**src/rtl/pc_pkg.sv**
```systemverilog
// rtl/pc_pkg.sv - shared types and defaults for the PC fetch controller
package pc_pkg;

    localparam int PC_W_DEF       = 10;
    localparam int IDX_W_DEF      = 4;
    localparam int CNT_W_DEF      = 16;
    localparam int START_ADDR_DEF = 0;

    typedef enum logic [1:0] {
        IDLE   = 2'd0,
        RUN    = 2'd1,
        HALTED = 2'd2
    } state_t;

    typedef enum logic [1:0] {
        SEQ  = 2'd0,
        ABS  = 2'd1,
        REL  = 2'd2,
        HOLD = 2'd3
    } sel_t;

endpackage

```
**src/rtl/pc_fetch_ctrl_if.sv**
```systemverilog
// rtl/pc_fetch_ctrl_if.sv - fetch control bus between sequencer, lookup table and ROM
interface pc_fetch_ctrl_if #(
    parameter int PC_W  = 10,
    parameter int IDX_W = 4,
    parameter int CNT_W = 16
);
    logic             Start;
    logic             Stall;
    logic             Halt;
    logic             BranchEn;
    logic             BranchRel;
    logic [IDX_W-1:0] BrIdx;
    logic [IDX_W-1:0] LutIdx;
    logic [PC_W-1:0]  Target;
    logic [PC_W-1:0]  ProgCtr;
    logic             Done;
    logic             Running;
    logic [CNT_W-1:0] InstrCount;

    modport master (
        output Start, Stall, Halt, BranchEn, BranchRel, BrIdx, Target,
        input  LutIdx, ProgCtr, Done, Running, InstrCount
    );

    modport slave (
        input  Start, Stall, Halt, BranchEn, BranchRel, BrIdx, Target,
        output LutIdx, ProgCtr, Done, Running, InstrCount
    );
endinterface

```
**src/rtl/pc_next_sel.sv**
```systemverilog
// rtl/pc_next_sel.sv - next-PC mux and adder
module pc_next_sel
    import pc_pkg::*;
#(
    parameter int PC_W = PC_W_DEF
) (
    input  logic [PC_W-1:0] pc,
    input  logic [PC_W-1:0] target,
    input  sel_t            sel,
    output logic [PC_W-1:0] next_pc
);

    // Relative targets are two's complement, so a plain modulo-2^PC_W add covers negative offsets
    always_comb begin
        next_pc = pc;
        case (sel)
            SEQ:     next_pc = pc + PC_W'(1);
            ABS:     next_pc = target;
            REL:     next_pc = pc + target;
            default: next_pc = pc;
        endcase
    end

endmodule

```
**src/rtl/pc_fetch_ctrl.sv**
```systemverilog
// rtl/pc_fetch_ctrl.sv - program counter and fetch sequencing (start, stall, branch, halt)
module pc_fetch_ctrl
    import pc_pkg::*;
#(
    parameter int              PC_W       = PC_W_DEF,
    parameter int              IDX_W      = IDX_W_DEF,
    parameter logic [PC_W-1:0] START_ADDR = PC_W'(START_ADDR_DEF),
    parameter int              CNT_W      = CNT_W_DEF
) (
    input  logic           Clk,
    input  logic           Reset,
    pc_fetch_ctrl_if.slave bus
);

    state_t           state;
    sel_t             sel;
    logic [PC_W-1:0]  pc_q;
    logic [PC_W-1:0]  next_pc;
    logic [CNT_W-1:0] cnt_q;
    logic             done_q;
    logic             running_q;

    // Branch index goes straight to the lookup table; Target comes back the same cycle
    assign bus.LutIdx     = bus.BrIdx;
    assign bus.ProgCtr    = pc_q;
    assign bus.InstrCount = cnt_q;
    assign bus.Done       = done_q;
    assign bus.Running    = running_q;

    // Choose the next-PC source; stall and halt both freeze the PC, and only RUN advances it
    always_comb begin
        sel = HOLD;
        if (state == RUN && !bus.Stall && !bus.Halt) begin
            if (bus.BranchEn)
                sel = bus.BranchRel ? REL : ABS;
            else
                sel = SEQ;
        end
    end

    pc_next_sel #(.PC_W(PC_W)) u_next_sel (
        .pc      (pc_q),
        .target  (bus.Target),
        .sel     (sel),
        .next_pc (next_pc)
    );

    // Sequencer FSM: PC, retired count, Done and Running are all registered here
    always_ff @(posedge Clk) begin
        if (Reset) begin
            state     <= IDLE;
            pc_q      <= START_ADDR;
            cnt_q     <= '0;
            done_q    <= 1'b0;
            running_q <= 1'b0;
        end else begin
            case (state)
                IDLE: begin
                    if (bus.Start) begin
                        state     <= RUN;
                        pc_q      <= START_ADDR;
                        cnt_q     <= '0;
                        running_q <= 1'b1;
                    end
                end
                RUN: begin
                    if (!bus.Stall) begin
                        pc_q <= next_pc;
                        if (cnt_q != {CNT_W{1'b1}})
                            cnt_q <= cnt_q + CNT_W'(1);
                        if (bus.Halt) begin
                            state     <= HALTED;
                            done_q    <= 1'b1;
                            running_q <= 1'b0;
                        end
                    end
                end
                HALTED: begin
                    if (bus.Start) begin
                        state     <= RUN;
                        pc_q      <= START_ADDR;
                        cnt_q     <= '0;
                        done_q    <= 1'b0;
                        running_q <= 1'b1;
                    end
                end
                default: begin
                    state     <= IDLE;
                    running_q <= 1'b0;
                end
            endcase
        end
    end

endmodule
```
**src/flat_wrapper.sv**
```systemverilog
// flat-port wrapper written by rule: the top's interface ports become plain ports
module pc_fetch_ctrl_flat import pc_pkg::*;
#(
    parameter int              PC_W       = PC_W_DEF,
    parameter int              IDX_W      = IDX_W_DEF,
    parameter logic [PC_W-1:0] START_ADDR = PC_W'(START_ADDR_DEF),
    parameter int              CNT_W      = CNT_W_DEF
)
  (Clk, Reset, bus_Start, bus_Stall, bus_Halt, bus_BranchEn, bus_BranchRel, bus_BrIdx, bus_Target, bus_LutIdx, bus_ProgCtr, bus_Done, bus_Running, bus_InstrCount);
  pc_fetch_ctrl_if #(.PC_W(PC_W), .IDX_W(IDX_W), .CNT_W(CNT_W)) bus_i ();
  input  logic Clk;
  input  logic Reset;
  input wire logic [$bits(bus_i.Start)-1:0] bus_Start;
  input wire logic [$bits(bus_i.Stall)-1:0] bus_Stall;
  input wire logic [$bits(bus_i.Halt)-1:0] bus_Halt;
  input wire logic [$bits(bus_i.BranchEn)-1:0] bus_BranchEn;
  input wire logic [$bits(bus_i.BranchRel)-1:0] bus_BranchRel;
  input wire logic [$bits(bus_i.BrIdx)-1:0] bus_BrIdx;
  input wire logic [$bits(bus_i.Target)-1:0] bus_Target;
  output wire logic [$bits(bus_i.LutIdx)-1:0] bus_LutIdx;
  output wire logic [$bits(bus_i.ProgCtr)-1:0] bus_ProgCtr;
  output wire logic [$bits(bus_i.Done)-1:0] bus_Done;
  output wire logic [$bits(bus_i.Running)-1:0] bus_Running;
  output wire logic [$bits(bus_i.InstrCount)-1:0] bus_InstrCount;
  assign bus_i.Start = bus_Start;
  assign bus_i.Stall = bus_Stall;
  assign bus_i.Halt = bus_Halt;
  assign bus_i.BranchEn = bus_BranchEn;
  assign bus_i.BranchRel = bus_BranchRel;
  assign bus_i.BrIdx = bus_BrIdx;
  assign bus_i.Target = bus_Target;
  assign bus_LutIdx = bus_i.LutIdx;
  assign bus_ProgCtr = bus_i.ProgCtr;
  assign bus_Done = bus_i.Done;
  assign bus_Running = bus_i.Running;
  assign bus_InstrCount = bus_i.InstrCount;
  pc_fetch_ctrl #(.PC_W(PC_W), .IDX_W(IDX_W), .START_ADDR(START_ADDR), .CNT_W(CNT_W)) u_core (.Clk(Clk), .Reset(Reset), .bus(bus_i));
endmodule
```
**config.mk**
```make
export PLATFORM = ihp-sg13g2
export DESIGN_NAME = pc_fetch_ctrl_flat
export DESIGN_NICKNAME = d
export VERILOG_FILES = /design/src/rtl/pc_pkg.sv /design/src/rtl/pc_fetch_ctrl_if.sv /design/src/rtl/pc_next_sel.sv /design/src/rtl/pc_fetch_ctrl.sv /design/src/flat_wrapper.sv
export SDC_FILE = /design/constraint.sdc
export NUM_CORES = 1
export LEC_CHECK = 0
export BUFFER_PORTS_ARGS = -buffer_cell sg13g2_buf_2
export CAP_MARGIN = 40
export CORE_MARGIN = 18
export CORE_UTILIZATION = 39
export CTS_BUF_LIST = sg13g2_buf_4 sg13g2_buf_8 sg13g2_buf_16
export CTS_CLUSTER_DIAMETER = 100
export CTS_CLUSTER_SIZE = 7
export DETAILED_ROUTE_END_ITERATION = 8
export SLEW_MARGIN = 20
export SYNTH_ARGS = -nofsm -noshare
export SYNTH_HDL_FRONTEND = slang
export SYNTH_HIERARCHICAL = 1
export SYNTH_SLANG_ARGS = --single-unit
```
**constraint.sdc**
```tcl
create_clock -name Clk -period 7 [get_ports Clk]
set_clock_uncertainty 0.05 [all_clocks]
set_input_delay 1.4 -clock Clk [delete_from_list [all_inputs] [get_ports Clk]]
set_output_delay 1.4 -clock Clk [all_outputs]
set_load 0.02 [all_outputs]
```
; After elaboration in Yosys (flattened, before gate mapping)
; Cells that the tools add are included.
[op_classes]
n_reduce_logical = 13
n_eq_ne = 11
mux = 23
n_addsub = 3
[op_table]
columns = op, count
row1 = $mux W16, 3
row2 = $pmux W16 S2, 1
row3 = $pmux W10 S3, 1
row4 = $mux W10, 2
row5 = $pmux W10 S2, 1
row6 = $add A16 B1 Y16 const B, 1
row7 = $ne A16 B16 Y1 const B, 1
row8 = $mux W2, 6
row9 = $reduce_and A4 Y1, 3
row10 = $add A10 B1 Y10 const B, 1
row11 = $add A10 B10 Y10, 1
row12 = $ne A2 B2 Y1 const B, 4
row13 = $mux W1, 6
row14 = $eq A2 B1 Y1 const B, 2
row15 = $eq A2 B2 Y1 const B, 2
row16 = $logic_not A2 Y1, 2
row17 = $ne A4 B4 Y1 const B, 1
row18 = $pmux W1 S2, 2
row19 = $pmux W2 S2, 1
row20 = $reduce_bool A2 Y1, 2
row21 = $reduce_and A3 Y1, 1
row22 = $logic_and A1 B1 Y1, 2
row23 = $logic_not A1 Y1, 2
row24 = $ne A2 B1 Y1 const B, 1
row25 = $reduce_or A2 Y1, 1
[word_totals]
out_inout_bits = 32
regBits = 30
word_cells = 55

; Longest topological paths before layout
; Gate-level depths: netlist (run 1).
[logic_depth]
depth_word = 8
depth_mapped = 18

; By module
; The synthesis (run 1) kept the hierarchy.
[by_module_without_submodules]
columns = mod, cells_per_inst, area_each_um2, instances
row1 = pc_fetch_ctrl, 188, 2870.4, 1
row2 = pc_next_sel, 203, 2104.5, 1

; Least setup slack after synthesis (run 1)
; No wires, ideal clock.
[synth_path]
kind = input to register
start = input port bus_BranchEn
end = register u_core.pc_q[8], in the netlist u_core/bus.ProgCtr[8]
path_buffers = 0
arrival_time_ps = 3221
setup_time_ps = 126
stages = 15
setup_slack_ps = 3603
path_cell_list = inv_1 o21ai_1 nor2b_1 and4_1 or3_1 a221oi_1 nor4_1 or4_1 nand3_1 a21o_1 mux2_2 nor2_2 nor4_2 nand3_1 a21oi_1
[synth_via]
elab_chain_cells = 6
[synth_rtl]
columns = item, line_no
row1 = start: declaration, flat_wrapper.sv:16  ; input wire logic [$bits(bus_i.BranchEn)-1:0] bus_BranchEn;
row2 = $mux W2 (*), pc_fetch_ctrl.sv:34  ; if (bus.BranchEn)
row3 = $mux W2 (*), pc_fetch_ctrl.sv:33  ; if (state == RUN && !bus.Stall && !bus.Halt) begin
row4 = via u_core.sel[1], pc_fetch_ctrl.sv:16  ; sel_t sel;
row5 = $eq A2 B2 Y1 (tied with other cells), pc_next_sel.sv:16  ; case (sel)
row6 = $pmux W10 S3 (*), pc_next_sel.sv:16
row7 = via u_core.next_pc[8], pc_fetch_ctrl.sv:18  ; logic [PC_W-1:0] next_pc;
row8 = $mux W10 (*), pc_fetch_ctrl.sv:67  ; if (!bus.Stall) begin
row9 = $pmux W10 S2 (*), pc_fetch_ctrl.sv:57  ; case (state)
row10 = end signal: assignment, pc_fetch_ctrl.sv:68  ; pc_q <= next_pc;
row11 = end: declaration, pc_fetch_ctrl.sv:17  ; logic [PC_W-1:0] pc_q;
; Mark *: on every way through the listed nets, which the timed path passes. The rest lies on a longest branch. The select of a mux whose other input is x is not followed.
; A chain may end at the register's enable or synchronous reset.

; Final worst setup path (run 1)
[layout_path]
start = input port bus_Stall
end = register u_core.pc_q[8], in the netlist u_core/bus.ProgCtr[8]
[layout_via]
elab_chain_cells = 8
[layout_rtl]
columns = item, line_no
row1 = start: declaration, flat_wrapper.sv:14  ; input wire logic [$bits(bus_i.Stall)-1:0] bus_Stall;
row2 = $logic_not A1 Y1 (*), pc_fetch_ctrl.sv:33
row3 = $logic_and A1 B1 Y1 (*) (2 in a row), pc_fetch_ctrl.sv:33
row4 = $mux W2 (*), pc_fetch_ctrl.sv:33
row5 = via u_core.sel[0], pc_fetch_ctrl.sv:16
row6 = $eq A2 B2 Y1 (tied with other cells), pc_next_sel.sv:16
row7 = $pmux W10 S3 (*), pc_next_sel.sv:16
row8 = via u_core.next_pc[8], pc_fetch_ctrl.sv:18
row9 = $mux W10 (*), pc_fetch_ctrl.sv:67
row10 = $pmux W10 S2 (*), pc_fetch_ctrl.sv:57
; Marks and branches as above.

==> results of run 1 <==
[worst max path at each step]
stage | startpoint | end | slack, ns | depth (start not counted)
floorplan | bus_BranchEn | u_core/bus.ProgCtr[8] | 3.60 | 15
global placement | bus_Stall | u_core/bus.ProgCtr[8] | 2.99 | 17
detailed placement | bus_Stall | u_core/bus.ProgCtr[8] | 2.82 | 17
CTS | bus_Stall | u_core/bus.ProgCtr[8] | 3.04 | 17
global route | bus_Stall | u_core/bus.ProgCtr[8] | 2.77 | 17
finish | bus_Stall | u_core/bus.ProgCtr[8] | 3.01 | 17
[critical path: stages]
cell	delay (ns)
buf_2	0.07
nor3_1	0.14
o21ai_1	0.23
buf_1	0.19
nor2b_1	0.24
and4_1	0.27
or3_1	0.10
a221oi_1	0.12
nor4_1	0.30
or4_1	0.17
nand3_1	0.11
a21o_1	0.17
mux2_2	0.16
nor2_2	0.03
nor4_2	0.14
nand3_1	0.09
a21oi_1	0.10
[logic make-up after synthesis]
group | Yosys count
DFF | 29
other | 1
and+or+nand+nor | 188
AOI/OAI and AO/OA | 112
buffers and inverters | 50
xor gates and xnor gates | 3
muxes | 8
[sequential cells by signal, summed over array words and instances (netlist names)]
register,cells
u_core/bus.Done,1
u_core/state,2
u_core/bus.ProgCtr,10
u_core/bus.InstrCount,16
[placed cells by master, fill, tap and decap left out, types with 3 or more instances in the layout]
cell,synthesis,final
inv_1,24,27
nor2_1,39,39
a221oi_1,9,9
buf_2,1,44
mux2_2,3,3
nand3b_1,7,7
o21ai_1,40,40
nor3_2,3,3
tiehi,1,29
or3_2,4,4
or4_1,3,3
nand2b_1,5,5
dfrbpq_1,29,29
xnor2_1,3,3
nand4_1,9,9
a21o_1,5,5
mux2_1,5,5
nand3_1,31,31
and2_1,12,12
buf_4,2,9
nor4_1,4,4
nor2b_1,6,6
a21oi_1,50,50
a22oi_1,5,5
nor4_2,4,4
buf_1,13,29
nand2_1,39,39
nor3_1,9,9
[through the flow]
step	cell area (µm²)	cells	setup WS, ns	utilization, %	total power [mW]
floorplan	5180	419	3.60	-	0.261
global placement	5440	467	2.99	44.2	0.269
detailed placement	5440	467	2.82	44.2	0.269
CTS	5590	479	3.04	45.4	0.358
global route	5590	479	2.77	45.4	0.372
finish	5590	479	3.01	45.4	0.357
[final cells by class]
| type | instances | share of cell area [%] |
|---|---|---|
| repair buffers | 73 | 10.9 |
| multi-input cells | 311 | 54.8 |
| tie cells | 29 | 3.77 |
| clock buffers | 9 | 2.34 |
| clock inverters | 3 | 0.292 |
| flip-flops and latches | 29 | 25.4 |
| inverters | 25 | 2.47 |
[synthesized netlist by cell type, types with 3 or more instances]
cell type	n	area, µm²
a22oi_1	5	54.2
buf_1	13	94.3
nand3b_1	7	88.9
nand2_1	39	283
nor3_1	9	81.6
mux2_2	3	59.9
nor2_1	39	283
or4_1	3	43.5
mux2_1	5	90.7
xnor2_1	3	43.5
or3_2	4	58.1
nand4_1	9	98.0
a21oi_1	50	454
nand3_1	31	281
nor3_2	3	49.0
o21ai_1	40	363
buf_8	9	212
nand2b_1	5	45.4
a221oi_1	9	131
a21o_1	5	63.5
nor2b_1	6	54.4
inv_1	24	131
nor4_1	4	43.5
nor4_2	4	87.1
and2_1	12	109
dfrbpq_1	29	1420
[report_power, final]
group	total [mW]	internal [mW]	switching [mW]
Sequential	0.227	0.226	0.00126
Combinational	0.0400	0.0139	0.0261
Clock	0.0893	0.0482	0.0408
Total	0.357	0.288	0.0682
[metal layers]
metal | vias up | share of wire (%)
Metal3 | 47 | 44
Metal4 | 0 | 2.2
Metal2 | 1338 | 54
Metal1 | 1549 | -
Metal5 | - | 0
==> flow_summary_export.csv, run 1 <==
group,metric,value,unit
status,status,"complete, no violations",
worst_hold_path,whs_endpoint,"u_core/bus.Done",
critical_path,end_kind,"flop",
clock_tree,ctsResizeCount,0,
route,ant_nets,0,
power_and_ir_drop,power_density,63.8,nW/µm²
timing,timing.hold.ws,0.271,ns
logic_synthesis,yosys.area_share.simple,35.4,%
clock_tree,ctsHoldBuffers,0,
power_and_ir_drop,cellLeakagePower,433,nW
die,dieArea,22200,µm²
critical_path,rr_worst_depth,17,
worst_hold_path,whs_path_depth,2,
power_and_ir_drop,ir_drop,0.957,mV
timing,period_minus_slack,3.99,ns
clock_tree,clkSinkCount,29,
route,drt_pass1_iterations,4,
grt,use_metal4,0.146,%
critical_path,r2r_start,"u_core/state[0]",
timing,setup_viol,0,
place,io_buffers,44,
die,coreArea,12300,µm²
finish,fillers,805,
critical_path,timing.rr.end,"u_core/bus.ProgCtr[8]",
logic_synthesis,synthXorXnorAreaFrac,0.875,%
timing,tns,0,ns
timing,maxSlewHeadroom,85.2,%
logic_synthesis,netlist_instances,391,
clock_tree,htreeDepth,3,
finish,seq_area,1420,µm²
timing,worst_pin_slew,0.372,ns
route,dr_wl_metal3,4.60,mm
route,initialDrtViolationCount,206,
die,initial_utilization,40.4,%
clock_tree,clk_pin_slew,0.04,ns
logic_synthesis,ys_ff_latch,29,
logic_synthesis,synth_comb_area_leader,"simple AND/OR/NAND/NOR gates",
grt,grt_overflow,0,
timing,finalMaxSlewViolations,0,
critical_path,critPathArrivalTime,4.02,ns
grt,metal3_usage,10.0,%
worst_hold_path,hold_path_class,"reg -> reg",
timing,finalHoldViolations,0,
route,drcViolationCount,0,
grt,grt_pass1_wl,17.4,mm
grt,grt.busiest_layer,"Metal2",
logic_synthesis,synth_warnings,5,
timing,fin_crit_sh,57.0,%
grt,antenna_found_initial,0,
route,wirelength,10.5,mm
run,drv_cap,0,
timing,drv_fanout,0,
die,dieHeight,149,µm
critical_path,critical_path_class,"in -> reg",
die,taps,0,
logic_synthesis,synthMuxAreaShare,3.03,%
timing,grt_setup_unrepaired,"no",
finish,syn_to_final_growth,12.4,%
place,gp_congestion,0.508,
clock_tree,cts_setup_buffers,0,
route,wl_per_cell,22.0,µm
clock_tree,clock_path_buffers,2,
route,drt-metal2-wl,5.70,mm
clock_tree,root_buffer,"buf_4",
clock_tree,numCtsBuffers,9,
logic_synthesis,synthFlopType,"dfrbpq_1",
grt,metal2_usage,17.4,%
logic_synthesis,synth.yosys.seq_area_share,28.6,%
timing,max_freq,251,MHz
die,rows,29,
logic_synthesis,syn_area_per_cell,12.7,µm²
critical_path,required,7.04,ns
logic_synthesis,synth_compound_area_share,22.3,%
finish,drive_gt1_share,15.9,%
grt,grt_pass1_vias,2893,
die,io_pins,53,
finish,antenna_cells,0,
critical_path,rrSetupSlack,3.81,ns
grt,grt_max_degree,9,
finish,finalNetCount,499,
route,dr_wl_metal4,228,µm
route,via_per_inst,6.13,
logic_synthesis,ys_types,41,
logic_synthesis,synthesis.area,4980,µm²
die,fp.dieW,149,µm
finish,multiInputGateArea,3060,µm²
critical_path,startpoint_type,"input port",
place,hpwlAfterDp,8.31,mm
worst_hold_path,hold_start,"u_core/bus.Done",
clock_tree,cts_tree,"built",
clock_tree,clock_latency,0.22,ns
route,vias,2934,
critical_path,cp_max_fo,8,
grt,track_usage,6.67,%
No activity file was read; power rests on OpenSTA's default activity.
==> run 2: changes to the inputs <==
==> constraint.sdc (replaced) <==
create_clock -name Clk -period 3.81 [get_ports Clk]
set_clock_uncertainty 0.05 [all_clocks]
set_input_delay 0.762 -clock Clk [delete_from_list [all_inputs] [get_ports Clk]]
set_output_delay 0.762 -clock Clk [all_outputs]
set_load 0.02 [all_outputs]
==> flow_summary_export.csv, run 2 (same netlist as run 1, synthesis figures left out) <==
group,metric,value,unit
status,status,"complete, no violations",
power_and_ir_drop,power_density,117,nW/µm²
grt,grt_pass1_vias,2908,
run,drv_cap,0,
finish,seq_area,1420,µm²
finish,final_common_cell,"a21oi_1",
finish,multiInputGateArea,3060,µm²
grt,grt_pass1_wl,17.4,mm
finish,layout_common_cells,"a21oi_1 (50), buf_2 (44), o21ai_1 (40), nand2_1 (39), nor2_1 (39)",
critical_path,startpoint_type,"input port",
grt,grt_overflow,0,
clock_tree,numCtsBuffers,9,
critical_path,critPathArrivalTime,3.22,ns
critical_path,critical_path_class,"in -> reg",
finish,antenna_cells,0,
timing,setup_viol,0,
grt,grt_max_degree,9,
place,io_buffers,44,
clock_tree,clock_latency,0.22,ns
clock_tree,htreeDepth,3,
route,via_per_inst,6.16,
power_and_ir_drop,internal_power,529,µW
route,vias,2955,
timing,max_freq,315,MHz
finish,utilization,45.5,%
grt,track_usage,6.73,%
critical_path,end_kind,"flop",
power_and_ir_drop,power.total,655,µW
finish,drive_gt1_share,15.8,%
die,io_pins,53,
place,dpl_worst_slack,0.453,ns
clock_tree,root_buffer,"buf_4",
route,drt_pass1_iterations,4,
power_and_ir_drop,switchingPower,126,µW
clock_tree,clk_pin_slew,0.03,ns
power_and_ir_drop,seq_power_share,63.7,%
power_and_ir_drop,switching_share,19.2,%
worst_hold_path,whs_path_depth,2,
route,wl_per_cell,22.0,µm
die,coreArea,12300,µm²
timing,worst_pin_slew,0.338,ns
die,dieArea,22200,µm²
timing,finalMaxSlewViolations,0,
critical_path,cp_max_fo,7,
clock_tree,cts_tree,"built",
critical_path,rr_worst_depth,16,
finish,fillers,811,
timing,tns,0,ns
timing,fin_crit_sh,83.4,%
die,fp.dieW,149,µm
timing,setup_ws,0.633,ns
die,initial_utilization,40.4,%
route,ant_nets,0,
clock_tree,clkSinkCount,29,
grt,antenna_found_initial,0,
finish,largest_register_ffs,16,
place,place_area,5450,µm²
route,drcViolationCount,0,
finish,syn_to_final_growth,12.5,%
place,gp_congestion,0.495,
critical_path,required,3.85,ns
timing,drv_fanout,0,
finish,final_cell_area,5600,µm²
finish,fin_cells,480,
clock_tree,cts_setup_buffers,0,
place,hpwlAfterDp,8.39,mm
place,dp.cells,468,
timing,maxSlewHeadroom,86.5,%
power_and_ir_drop,pwr-share-clk,25.1,%
clock_tree,ctsHoldBuffers,0,
timing,grt_setup_unrepaired,"no",
power_and_ir_drop,p_comb_share,11.2,%
worst_hold_path,hold_path_class,"reg -> reg",
route,initialDrtViolationCount,162,
clock_tree,ctsResizeCount,0,
die,rows,29,
clock_tree,clock_path_buffers,2,
finish,finalNetCount,500,
die,dieHeight,149,µm
die,taps,0,
power_and_ir_drop,cellLeakagePower,429,nW
timing,timing.hold.ws,0.249,ns
route,wirelength,10.5,mm
timing,period_minus_slack,3.18,ns
power_and_ir_drop,ir_drop,6.04,mV
timing,finalHoldViolations,0,
## run 2: cell types whose count changed in the layout (fill, tap and decap cells not counted), sizes merged
cell / change
buf: +1
## run 2: metal layers
metal	track usage, %	vias up	wire length, µm
Metal2	17.8	1339	5780
Metal4	0	0	273
Metal3	10.1	59	4500
Metal5	0	-	0
Metal1	-	1557	-
## run 2: final cells by class
| cell class | instances | area share [%] |
|---|---|---|
| tie cells | 29 | 3.76 |
| clock buffers | 9 | 2.33 |
| flip-flops and latches | 29 | 25.4 |
| inverters | 25 | 2.46 |
| clock inverters | 3 | 0.292 |
| multi-input cells | 311 | 54.7 |
| repair buffers | 74 | 11.0 |
## run 2: worst max-delay path, stage by stage
cell,delay [ns]
buf_2,0.05
inv_1,0.04
o21ai_1,0.27
nor2b_1,0.34
and4_1,0.28
or3_1,0.10
a221oi_1,0.12
nor4_1,0.31
or4_1,0.16
nand3_1,0.10
a21o_1,0.17
mux2_2,0.16
nor2_2,0.03
nor4_2,0.14
nand3_1,0.10
a21oi_1,0.08
## run 2: path summary, 6_finish.rpt
| kind | start | to | slack (ns) |
|---|---|---|---|
| setup / recovery | bus_BranchEn | u_core/bus.ProgCtr[8] | 0.63 |
| hold / removal | u_core/bus.ProgCtr[7] | u_core/bus.ProgCtr[7] | 0.25 |
| setup reg to reg | u_core/state[0] | u_core/bus.ProgCtr[8] | 1.00 |
| hold reg to reg | u_core/bus.ProgCtr[7] | u_core/bus.ProgCtr[7] | 0.25 |
## run 2: power groups by stage
| stage | sequential, mW | combinational, mW | clock [mW] |
|---|---|---|---|
| finish | 0.418 | 0.0734 | 0.164 |
| floorplan | 0.424 | 0.0553 | 0 |
| detailed placement | 0.422 | 0.0725 | 0 |
| CTS | 0.418 | 0.0728 | 0.169 |
| global route | 0.417 | 0.0828 | 0.184 |
| global placement | 0.422 | 0.0717 | 0 |
==> run 3: changes to the inputs <==
--- a/config.mk
+++ b/config.mk
@@ -5,6 +5,7 @@
 export SDC_FILE = /design/constraint.sdc
 export NUM_CORES = 1
 export LEC_CHECK = 0
+export ABC_AREA = 1
 export BUFFER_PORTS_ARGS = -buffer_cell sg13g2_buf_2
 export CAP_MARGIN = 40
 export CORE_MARGIN = 18
==> constraint.sdc (replaced) <==
create_clock -name Clk -period 2.7 [get_ports Clk]
set_clock_uncertainty 0.05 [all_clocks]
set_input_delay 0.54 -clock Clk [delete_from_list [all_inputs] [get_ports Clk]]
set_output_delay 0.54 -clock Clk [all_outputs]
set_load 0.02 [all_outputs]
==> flow_summary_export.csv, run 3 <==
group,metric,value,unit
timing,period_minus_slack,2.42,ns
timing,max_freq,412,MHz
critical_path,startpoint_type,"input port",
timing,setup_viol,0,
logic_synthesis,syn_area_per_cell,12.6,µm²
clock_tree,htreeDepth,3,
timing,tns,0,ns
finish,final_cell_area,4670,µm²
die,taps,0,
logic_synthesis,synth.yosys.seq_area_share,36.3,%
grt,track_usage,6.33,%
die,rows,26,
logic_synthesis,synth_warnings,5,
finish,drive_gt1_share,25.3,%
status,status,"complete, no violations",
critical_path,critPathArrivalTime,2.47,ns
logic_synthesis,ys_types,27,
timing,maxSlewHeadroom,89.1,%
finish,largest_register_ffs,16,
worst_hold_path,hold_path_class,"reg -> reg",
grt,grt_pass1_vias,2227,
place,place_area,4520,µm²
grt,grt_overflow,0,
route,initialDrtViolationCount,115,
clock_tree,cts_tree,"built",
place,gp_congestion,0.476,
critical_path,critical_path_class,"in -> reg",
grt,grt_max_degree,9,
logic_synthesis,yosysMostFrequentCell,"nand3_1",
die,initial_utilization,39.9,%
clock_tree,cts_setup_buffers,0,
clock_tree,clkSinkCount,29,
power_and_ir_drop,ir_drop,2.60,mV
finish,finalNetCount,419,
worst_hold_path,hold_start,"u_core/bus.Done",
route,ant_nets,0,
die,dieArea,18500,µm²
critical_path,required,2.75,ns
clock_tree,numCtsBuffers,9,
clock_tree,root_buffer,"buf_4",
grt,grt_pass1_wl,13.0,mm
route,wl_per_cell,19.8,µm
critical_path,end_kind,"flop",
timing,grt_setup_unrepaired,"no",
die,fp.dieW,136,µm
logic_synthesis,synth_commonest_cells,"nand3_1 (38), nand2_1 (32), a21oi_1 (31)",
critical_path,startpoint,"bus_Stall",
route,drcViolationCount,0,
timing,fin_crit_sh,89.8,%
finish,antenna_cells,0,
die,io_pins,53,
logic_synthesis,synthesis.area,3910,µm²
power_and_ir_drop,power_density,225,nW/µm²
timing,finalMaxSlewViolations,0,
finish,syn_to_final_growth,19.2,%
timing,finalHoldViolations,0,
route,drt_pass1_iterations,4,
timing,drv_fanout,0,
power_and_ir_drop,cellLeakagePower,335,nW
critical_path,r2r_start,"u_core/state[0]",
critical_path,cp_max_fo,6,
timing,worst_pin_slew,0.272,ns
clock_tree,clock_latency,0.22,ns
route,dr_wl_metal3,3.56,mm
logic_synthesis,synth_area_leaders,"dfrbpq_1 (36%), nand3_1 (8.8%), a21oi_1 (7.2%)",
die,dieHeight,136,µm
place,io_buffers,44,
route,vias,2215,
run,drv_cap,0,
grt,antenna_found_initial,0,
route,drt-metal2-wl,4.15,mm
logic_synthesis,synth_largest_area_cell,"dfrbpq_1",
clock_tree,ctsHoldBuffers,0,
finish,fillers,634,
place,hpwlAfterDp,6.26,mm
logic_synthesis,yosys.area.top_type_share,36.3,%
route,dr_wl_metal4,194,µm
logic_synthesis,netlist_instances,310,
logic_synthesis,synthFlopType,"dfrbpq_1",
route,wirelength,7.91,mm
finish,layout_common_cells,"buf_2 (44), nand3_1 (38), nand2_1 (32), inv_1 (31), a21oi_1 (31)",
route,via_per_inst,5.55,
clock_tree,clk_pin_slew,0.04,ns
finish,final_common_cell,"buf_2",
die,coreArea,9810,µm²
clock_tree,ctsResizeCount,0,
logic_synthesis,ys_ff_latch,29,
clock_tree,clock_path_buffers,2,
[run 3: report_power, final]
| part | total (mW) | switching [mW] | internal (mW) |
|---|---|---|---|
| combinational | 0.176 | 0.111 | 0.0649 |
| clock | 0.236 | 0.111 | 0.125 |
| sequential | 0.637 | 0.0206 | 0.616 |
| total | 1.05 | 0.243 | 0.806 |
[run 3: critical path, stage by stage]
cell and delay (ns):
buf_2 0.06, inv_1 0.05, nand2_1 0.09, nor2_1 0.13, o21ai_1 0.11, buf_1 0.12
nor2_2 0.12, a21oi_1 0.08, nand2b_2 0.13, o21ai_1 0.14, nand2_2 0.08, nand2_2 0.05
nand2_2 0.06, nand2_2 0.05, nand2_2 0.06, nand2_2 0.04, nand2_2 0.06, nand2_2 0.04
nand2_2 0.06, nand2_2 0.04, nand2_2 0.06, nand3_1 0.05, nand3_1 0.08, nand2_1 0.04
a21oi_1 0.06, nor2_1 0.07
[run 3: cells by family (layout without fill, tap and decap cells)]
logic type                Yosys count  after routing  share of synthesized area [%]
DFF                                29             29                           36.3
buffers and inverters              45            106                           7.97
xor gates and xnor gates            3              3                           1.11
and+or+nand+nor                   168            168                           39.0
other                               1             29                          0.185
AOI/OAI and AO/OA                  64             64                           15.4
[run 3: layer usage]
metal | up-vias | global-route usage (%) | share of wire [%]
Metal1 | 1193 | - | -
Metal2 | 983 | 15.9 | 53
Metal3 | 37 | 10.1 | 45
Metal4 | 2 | 0.0766 | 2.5
Metal5 | - | 0 | 0.038
[run 3: worst paths after layout]
kind / end / slack [ns] / depth (start not counted)
max: u_core/bus.ProgCtr[9] / 0.28 / 26
min: u_core/bus.Done / 0.26 / 2
max reg2reg: u_core/bus.ProgCtr[9] / 0.32 / 26
min reg2reg: u_core/bus.Done / 0.26 / 2
[run 3: per-stage QoR]
step / setup slack [ns] / hold WS, ns / util [%] / total power, mW / std cells
6_report: 0.276 / 0.256 / 47.6 / 1.05 / 399
3_3_place_gp: 0.154 / 0.247 / 46.1 / 0.817 / 387
5_1_grt: 0.0111 / 0.287 / 47.6 / 1.10 / 399
4_1_cts: 0.306 / 0.260 / 47.6 / 1.06 / 399
3_5_place_dp: 0.0741 / 0.247 / 46.1 / 0.819 / 387
2_1_floorplan: 0.334 / 0.244 / - / 0.763 / 338
[run 3: final cells by class]
| type | instances | area [µm²] | area share [%] |
|---|---|---|---|
| clock buffers | 9 | 131 | 2.80 |
| repair buffers | 63 | 537 | 11.5 |
| clock inverters | 3 | 16.3 | 0.350 |
| tie cells | 29 | 210 | 4.51 |
| inverters | 31 | 178 | 3.81 |
| multi-input cells | 235 | 2170 | 46.6 |
| flip-flops and latches | 29 | 1420 | 30.4 |
